===== config.mk =====
export PLATFORM = ihp-sg13g2
export DESIGN_NAME = mult_rr_scheduler
export DESIGN_NICKNAME = d
export VERILOG_FILES = /design/src/rtl/mult_rr_scheduler.sv
export SDC_FILE = /design/constraint.sdc
export NUM_CORES = 1
export LEC_CHECK = 0
export ABC_AREA = 1
export BUFFER_PORTS_ARGS = -buffer_cell sg13g2_buf_1
export CORE_UTILIZATION = 35
export CTS_CLUSTER_DIAMETER = 120
export CTS_CLUSTER_SIZE = 5
export DETAILED_ROUTE_END_ITERATION = 8
export GPL_ROUTABILITY_DRIVEN = 1
export SLEW_MARGIN = 15
export SYNTH_ARGS = -nofsm -noshare
export SYNTH_HDL_FRONTEND = slang
export SYNTH_SLANG_ARGS = --single-unit

===== constraint.sdc =====
create_clock -name clock -period 3.1 [get_ports clock]
set_input_delay 0.465 -clock clock [delete_from_list [all_inputs] [get_ports clock]]
set_output_delay 0.465 -clock clock [all_outputs]
set_load 0.02 [all_outputs]

===== src/rtl/mult_rr_scheduler.sv =====
// ---------------------------------------------------------------------------
// mult_rr_scheduler
//
// Purpose:
//   Shares one shift-add multiplier between R requesters. Requests are
//   granted round-robin, one operation is in flight at a time, and each
//   product is returned on a valid/ready channel tagged with the id of the
//   requester that asked for it.
//
// Ports:
//   clock        in   1      rising-edge clock
//   n_reset      in   1      asynchronous, active-low reset
//   req_valid    in   R      per-requester request valid
//   req_ready    out  R      per-requester accept (one-hot or zero, IDLE only)
//   req_m        in   R*N    multiplicands, slice i = [i*N +: N]
//   req_q        in   R*N    multipliers,   slice i = [i*N +: N]
//   rsp_valid    out  1      product valid
//   rsp_ready    in   1      downstream accepts product
//   rsp_id       out  IW     requester that owns rsp_product
//   rsp_product  out  2*N    unsigned product
//   mul_start    out  1      one-cycle start pulse to the multiplier
//   mul_m        out  N      multiplier M operand
//   mul_q        out  N      multiplier Qin operand
//   mul_aq       in   2*N    multiplier AQ result
//
// Configuration:
//   MULT_RR_ZERO_BYPASS_EN  when defined, a request whose M or Q is zero
//                           skips the multiplier and answers 0 one cycle
//                           after acceptance.
// ---------------------------------------------------------------------------
module mult_rr_scheduler #(
  parameter  int N       = 4,
  parameter  int R       = 4,
  parameter  int LATENCY = 2*N+1,
  localparam int IW      = $clog2(R)
) (
  input  logic              clock,
  input  logic              n_reset,
  input  logic [R-1:0]      req_valid,
  output logic [R-1:0]      req_ready,
  input  logic [R*N-1:0]    req_m,
  input  logic [R*N-1:0]    req_q,
  output logic              rsp_valid,
  input  logic              rsp_ready,
  output logic [IW-1:0]     rsp_id,
  output logic [2*N-1:0]    rsp_product,
  output logic              mul_start,
  output logic [N-1:0]      mul_m,
  output logic [N-1:0]      mul_q,
  input  logic [2*N-1:0]    mul_aq
);

  localparam int CW = $clog2(LATENCY+1);

  typedef enum logic [1:0] {
    ST_IDLE,
    ST_START,
    ST_RUN,
    ST_DONE
  } state_t;

  state_t          r_state;
  state_t          w_nextState;

  logic [IW-1:0]   r_ptr;
  logic [IW-1:0]   r_id;
  logic [IW-1:0]   r_rspId;
  logic [N-1:0]    r_m;
  logic [N-1:0]    r_q;
  logic [2*N-1:0]  r_product;
  logic [CW-1:0]   r_count;

  logic [IW-1:0]   w_grant;
  logic            w_grantValid;
  logic            w_accept;
  logic            w_capture;
  logic [N-1:0]    w_grantM;
  logic [N-1:0]    w_grantQ;
  int              w_sum;
  logic [IW-1:0]   w_cand;

  // Round-robin search: walk downward from the farthest candidate so the
  // last hit written is the one closest to the pointer. The wrap is done by
  // subtraction so R need not be a power of two.
  always_comb begin
    w_grant      = '0;
    w_grantValid = 1'b0;
    w_sum        = 0;
    w_cand       = '0;
    for (int k = R-1; k >= 0; k--) begin
      w_sum = int'(r_ptr) + k;
      if (w_sum >= R) begin
        w_sum = w_sum - R;
      end
      w_cand = IW'(w_sum);
      if (req_valid[w_cand]) begin
        w_grant      = w_cand;
        w_grantValid = 1'b1;
      end
    end
  end

  assign w_grantM  = req_m[w_grant*N +: N];
  assign w_grantQ  = req_q[w_grant*N +: N];
  assign w_accept  = (r_state == ST_IDLE) && w_grantValid;
  // The counter holds 1 in the last RUN cycle, which is the cycle the
  // multiplier result is valid.
  assign w_capture = (r_state == ST_RUN) && (r_count == CW'(1));

  // State register.
  always_ff @(posedge clock or negedge n_reset) begin
    if (!n_reset) begin
      r_state <= ST_IDLE;
    end else begin
      r_state <= w_nextState;
    end
  end

  // Next-state and handshake outputs. req_ready is also qualified by
  // n_reset so that nothing is offered while reset is held, even though
  // the state register already sits in IDLE.
  always_comb begin
    w_nextState = r_state;
    req_ready   = '0;
    mul_start   = 1'b0;
    rsp_valid   = 1'b0;
    mul_m       = '0;
    mul_q       = '0;
    case (r_state)
      ST_IDLE: begin
        if (w_grantValid && n_reset) begin
          req_ready = R'(1) << w_grant;
        end
        if (w_accept) begin
`ifdef MULT_RR_ZERO_BYPASS_EN
          if ((w_grantM == '0) || (w_grantQ == '0)) begin
            w_nextState = ST_DONE;
          end else begin
            w_nextState = ST_START;
          end
`else
          w_nextState = ST_START;
`endif
        end
      end
      ST_START: begin
        mul_start   = 1'b1;
        mul_m       = r_m;
        mul_q       = r_q;
        w_nextState = ST_RUN;
      end
      ST_RUN: begin
        mul_m = r_m;
        mul_q = r_q;
        if (w_capture) begin
          w_nextState = ST_DONE;
        end
      end
      ST_DONE: begin
        rsp_valid = 1'b1;
        if (rsp_ready) begin
          w_nextState = ST_IDLE;
        end
      end
      default: begin
        w_nextState = ST_IDLE;
      end
    endcase
  end

  // Datapath: operand latch, latency counter, result capture and the
  // round-robin pointer, which only advances once a response is taken.
  always_ff @(posedge clock or negedge n_reset) begin
    if (!n_reset) begin
      r_ptr     <= '0;
      r_id      <= '0;
      r_rspId   <= '0;
      r_m       <= '0;
      r_q       <= '0;
      r_product <= '0;
      r_count   <= '0;
    end else begin
      if (w_accept) begin
        r_id <= w_grant;
        r_m  <= w_grantM;
        r_q  <= w_grantQ;
`ifdef MULT_RR_ZERO_BYPASS_EN
        if ((w_grantM == '0) || (w_grantQ == '0)) begin
          r_product <= '0;
          r_rspId   <= w_grant;
        end
`endif
      end
      if (r_state == ST_START) begin
        r_count <= CW'(LATENCY);
      end else if (r_state == ST_RUN) begin
        r_count <= r_count - CW'(1);
      end
      if (w_capture) begin
        r_product <= mul_aq;
        r_rspId   <= r_id;
      end
      if ((r_state == ST_DONE) && rsp_ready) begin
        if (r_id == IW'(R-1)) begin
          r_ptr <= '0;
        end else begin
          r_ptr <= r_id + 1'b1;
        end
      end
    end
  end

  assign rsp_id      = r_rspId;
  assign rsp_product = r_product;

endmodule

==> impl_results.md, run 1 <==
- Status: finished, final reports clean
- Setup TNS: 0 ns
- Gr ovfl total: 0
- Pin count of the biggest net entering global routing: 9
- First-pass GRT wire length: 10,900 um
- CP Cell Sequence: buf_1, nand2_1, nand2_1, nor2_1, nand2_1, nand2_2, inv_1, nand2_1, nor3_1, buf_1
- Well Taps: 0
- Min cycle time layout: 2.15 ns
- Avg Inst Size Synth: 14.2 um^2
- Initial antenna violation count: 0
- Clock Skews: 0.00279 ns
- Via-to-Cell Ratio: 5.26
- Worst Setup Start Kind: register
- Synth top area cells: dfrbpq_1 (43%), nand2_1 (9.1%), nand3_1 (7.4%)
- Crit path kind: reg2out
- Depth of the CTS H-tree: 2
- Vias: 1,598
- Synth unique cells: 26
- Synth Register Bits: 28
- Number of remaining DRC errors: 0
- CP max stage delay: 0.24 ns
- Area leader, netlist: dfrbpq_1
- Post-CTS setup buffers: 0
- Port Buffer Count: 70
- Buffers plus inverters on the worst setup path: 3
- WL final: 6750 um
- Relative max-transition margin: 89.6%
- Sequential-to-total area share from yosys stat: 43.0%
- Clock tree buffer depth: 2
- Drt wl/cell: 22.2 um
- Fin. max-slew vios: 0
- 1st-pass router iterations: 4
- Final Hold Viols: 0
- Die width: 130 um
- Antenna diodes: 0
- Syn nets: 271
- Hold_ws: 0.304 ns
- # fillers: 565
- Cts hold-fix bufs: 0
- Gate count after technology mapping: 224
- Num CTS Buffers: 5
- Clock-pin slew on the worst setup and hold paths: 0.05 ns
- Dpl hpwl: 5710 um
- DRT iter0 DRCs: 59
- Req. time, crit path: 2.63 ns
- Fmax: 466 MHz
- Hold crit path type: reg2reg
- CTS sink cnt: 28
- Peak VDD IR: 0.00327 V
- Max Cap Violations: 0
- Final setup viols: 0
- CTS tree: built
- Cell area after synthesis: 3190 um^2
- Die Span Y: 130 um
- WP depth: 10
- Final ANT Viol Nets: 0
- Starting Density: 37.0%
- Max-fanout violation count: 0
- RSZ-0062 raised after global routing: no
- Hold Path Cell Cnt: 2
- CP endpoint kind: output pin
- Gr usage total: 5.54%
- Slowest stage cell, crit path: buf_1
- Worst reg-to-reg path cell count: 13
- Power Density: 489 nW/um^2
- GPL Wtd Cong: 0.570
- Leak: 0.317 uW
- Die area: 17,000 um^2
- Worst Tran Pin Value: 0.260 ns
- Crit Path Max Fanout: 8
- Critical Path AT: 1.68 ns
- Core Util, Final: 43.3%
- Top-area cell type share of the netlist area: 43.0%
- Vias in the first global route: 1,782
- Io pins: 71
- Area delta synth->final: 17.1%
- Fin crit share: 69.2%
- Share of cells above drive strength 1: 8.55%
- Final WS setup: 0.954 ns
- Post-placement setup slack: 1.15 ns
- CTS resizes: 0
- Skew-Pair Late Insertion Delay: 0.19 ns
- Yosys warnings: 1
- Top Family by Delay on Critical Path: simple AND/OR/NAND/NOR gates
- Core region area: 8620 um^2
- CTS root buf: buf_4
- # rows: 24
- Pwr Total: 1820 uW
- Most Frequent Cell on Critical Path: nand2_1
- Layout Nets: 353
-- state kept, by name (all words and copies together), names as in the netlist --
name and flops:
rsp_product 8, r_count 4, r_m 4, r_q 4, r_id 2, r_ptr 2
r_state 2, rsp_id 2
-- stage by stage --
| stage | instances | cell area [um^2] |
|---|---|---|
| 2_1_floorplan | 224 | 3190 |
| 3_3_place_gp | 299 | 3660 |
| 3_5_place_dp | 299 | 3660 |
| 4_1_cts | 304 | 3730 |
| 5_1_grt | 304 | 3730 |
| 6_report | 304 | 3730 |
-- synth_stat cells (all sizes together) --
library cell and n:
a21o 1, a21oi 10, a22oi 1, buf 9, dfrbpq 28, inv 16, mux2 9, nand2 49
nand2b 1, nand3 26, nand4 1, nor2 36, nor2b 18, nor3 9, o21ai 7, xnor2 2
xor2 1
-- worst reg2reg max path: stages (launching register included) --
cell      delay (ns)
dfrbpq_1        0.23
buf_1           0.24
nand2_1         0.14
a21oi_1         0.10
nor2_1          0.05
nand2_1         0.05
nand3_1         0.11
nand2_2         0.10
buf_1           0.14
buf_1           0.17
nand3_1         0.10
nand3_1         0.07
nor2b_1         0.04
nor2_1          0.05
-- final cells by class --
class / instances / area, um^2 / share of cell area, %
Sequential cell: 28 / 1370 / 36.7
Timing Repair Buffer: 84 / 610 / 16.3
Inverter: 16 / 102 / 2.72
Multi-Input combinational cell: 171 / 1580 / 42.3
Clock buffer: 5 / 72.6 / 1.94
-- logic make-up after synthesis --
| group | count (synthesis) | share of synthesized area, % |
|---|---|---|
| buf+inv | 25 | 7.51 |
| flops | 28 | 43.0 |
| compound gates | 19 | 5.57 |
| simple gates | 140 | 37.4 |
| xor+xnor | 3 | 1.37 |
| mux | 9 | 5.12 |
-- final timing paths --
check | from | endpoint | slack (ns)
max | r_ptr[0] | req_ready[0] | 0.95
min | rsp_id[0] | rsp_id[0] | 0.30
max reg2reg | r_ptr[0] | r_m[0] | 1.40
min reg2reg | rsp_id[0] | rsp_id[0] | 0.30
max in group asynchronous | n_reset | rsp_product[1] | 1.90
min in group asynchronous | n_reset | r_count[1] | 0.70
-- power by group --
part	internal (uW)	switching (uW)
clock network	59.6	69.0
logic	335	556
registers	735	69.7
total	1130	695
-- metal layers --
| metal | wire length (um) | vias to the layer above | part of all wire [%] | GRT usage [%] |
|---|---|---|---|---|
| Metal3 | 3300 | 13 | 49 | 9.55 |
| Metal4 | 31 | 0 | 0.46 | 0 |
| Metal5 | 0 | - | 0 | 0 |
| Metal1 | - | 908 | - | - |
| Metal2 | 3420 | 677 | 51 | 13.0 |
-- layout by cell type (no fill, tap or decap) --
master	n
buf_1	84
nor3_1	7
nand2_1	40
a21oi_1	10
xnor2_1	2
nor3_2	2
nand4_1	1
nand3_1	26
nand2b_1	1
inv_2	1
a22oi_1	1
nor2_2	8
o21ai_1	7
nor2b_1	18
nor2_1	28
mux2_1	9
nand2_2	9
xor2_1	1
inv_1	14
inv_8	1
dfrbpq_1	28
a21o_1	1
buf_4	5
Power figures use the tool's default switching activity.
==> run 2: changes to the inputs <==
Clock period 3.1 ns to 2 ns, I/O delays scaled along.
==> impl_results.md, run 2 (synthesis gave the netlist of run 1 again) <==
- Most used cells in the layout excluding fill and tap cells: buf_1 (84), nand2_1 (40), nor2_1 (28), dfrbpq_1 (28), nand3_1 (26)
- Hold_ws: 0.262 ns
- CTS tree: built
- Final ANT Viol Nets: 0
- CTS sink cnt: 28
- RSZ-0062 raised after global routing: no
- Dpl hpwl: 5760 um
- Depth of the CTS H-tree: 2
- WL final: 6740 um
- Max-fanout violation count: 0
- Post-CTS setup buffers: 0
- Largest register FFs: 8
- GPL Wtd Cong: 0.554
- Final WS setup: 0.198 ns
- Clock Skews: 0.00379 ns
- Combinational share of power: 48.5%
- Power share of the sequential group: 44.3%
- Gr usage total: 5.58%
- Die Span Y: 130 um
- Share of cells above drive strength 1: 8.85%
- Internal Power: 1760 uW
- Worst Setup Start Kind: register
- DR WL Metal3: 3360 um
- Number of remaining DRC errors: 0
- Placed Instances: 300
- Layout Nets: 354
- Clock tree buffer depth: 2
- Area post-placement: 3670 um^2
- Status: finished, final reports clean
- Finished Layout Cells: 305
- Psw: 1070 uW
- Port Buffer Count: 70
- Die area: 17,000 um^2
- Leak: 0.316 uW
- Critical Path AT: 1.50 ns
- Final setup viols: 0
- First-pass GRT wire length: 10,800 um
- Final Hold Viols: 0
- Power Density: 756 nW/um^2
- Fmax: 555 MHz
- Peak VDD IR: 0.00630 V
- Core region area: 8620 um^2
- Antenna diodes: 0
- CP endpoint kind: output pin
- Starting Density: 37.0%
- DRT iter0 DRCs: 76
- DRT Metal2 WL: 3360 um
- Skew-Pair Late Insertion Delay: 0.20 ns
- Worst Tran Pin Value: 0.230 ns
- Fin. max-slew vios: 0
- Post-placement setup slack: 0.322 ns
- # fillers: 564
- Die width: 130 um
- Num CTS Buffers: 5
- Min cycle time layout: 1.80 ns
- Setup TNS: 0 ns
- # rows: 24
- Initial antenna violation count: 0
- Req. time, crit path: 1.70 ns
- Drt wl/cell: 22.1 um
- Vias in the first global route: 1,823
- 1st-pass router iterations: 4
- CTS root buf: buf_4
- Pin count of the biggest net entering global routing: 9
- Metal4 routed WL: 22 um
- Crit Path Max Fanout: 8
- Well Taps: 0
- Relative max-transition margin: 90.8%
- Hold crit path type: in2reg
- Clock network fraction of design power: 7.2%
- Most common cell after layout, fill and taps aside: buf_1
- Max Cap Violations: 0
- Clock-pin slew on the worst setup and hold paths: 0.05 ns
- Fin crit share: 90.1%
- Crit path kind: reg2out
- Via-to-Cell Ratio: 5.33
- Gr ovfl total: 0
- Post-route cell area: 3740 um^2
- Area delta synth->final: 17.3%
- Switching Share: 37.9%
- Vias: 1,627
- Io pins: 71
run 2: what timing repair did:
action	4_1_cts	5_1_grt
hold buffers	0	0
endpoints found under the hold margin	0	0
resized for setup	0	1
setup endpoints to repair	0	4
run 2: per-stage QoR:
step	utilization, %	total power [uW]
3_5_place_dp	42.6	2660
2_1_floorplan	-	2350
3_3_place_gp	42.6	2640
6_report	43.4	2830
5_1_grt	43.4	3060
4_1_cts	43.4	2870
run 2: power by group through the flow:
stage | Combinational (uW) | Sequential, uW | Clock [uW]
3_3_place_gp | 1380 | 1260 | 0
5_1_grt | 1550 | 1280 | 228
3_5_place_dp | 1390 | 1270 | 0
4_1_cts | 1400 | 1260 | 211
2_1_floorplan | 1060 | 1290 | 0
6_report | 1370 | 1260 | 203
run 2: layer usage:
metal / track usage, % / vias to the layer above / share of wire (%)
Metal1: - / 913 / -
Metal2: 12.7 / 705 / 50
Metal3: 9.88 / 9 / 50
Metal4: 0 / 0 / 0.33
Metal5: 0 / - / 0
run 2: area by class of cell:
| cell class | instances | area [um^2] | area share (%) |
|---|---|---|---|
| Sequential cell | 28 | 1370 | 36.6 |
| Clock buffer | 5 | 72.6 | 1.94 |
| Timing Repair Buffer | 85 | 619 | 16.5 |
| Multi-Input combinational cell | 171 | 1580 | 42.2 |
| Inverter | 16 | 102 | 2.71 |
run 2: critical path, stage by stage, from the launching register on:
cell and delay, ns:
dfrbpq_1 0.28, buf_2 0.17, nand2_1 0.08, nand2_1 0.07, nor2_1 0.07, nand2_1 0.06
nand2_2 0.13, inv_1 0.07, nand2_1 0.11, nor3_1 0.13, buf_1 0.15
run 2: worst paths after layout:
check / start / endpoint / slack, ns / cells past startpoint
min in group asynchronous: n_reset / r_m[2] / 0.42 / 1
worst min-delay path: rsp_ready / r_state[1] / 0.26 / 2
max in group asynchronous: n_reset / r_m[3] / 1.29 / 2
worst min register to register: rsp_id[0] / rsp_id[0] / 0.30 / 2
worst max register to register: r_ptr[0] / r_m[3] / 0.35 / 13
worst max-delay path: r_ptr[0] / req_ready[0] / 0.20 / 10
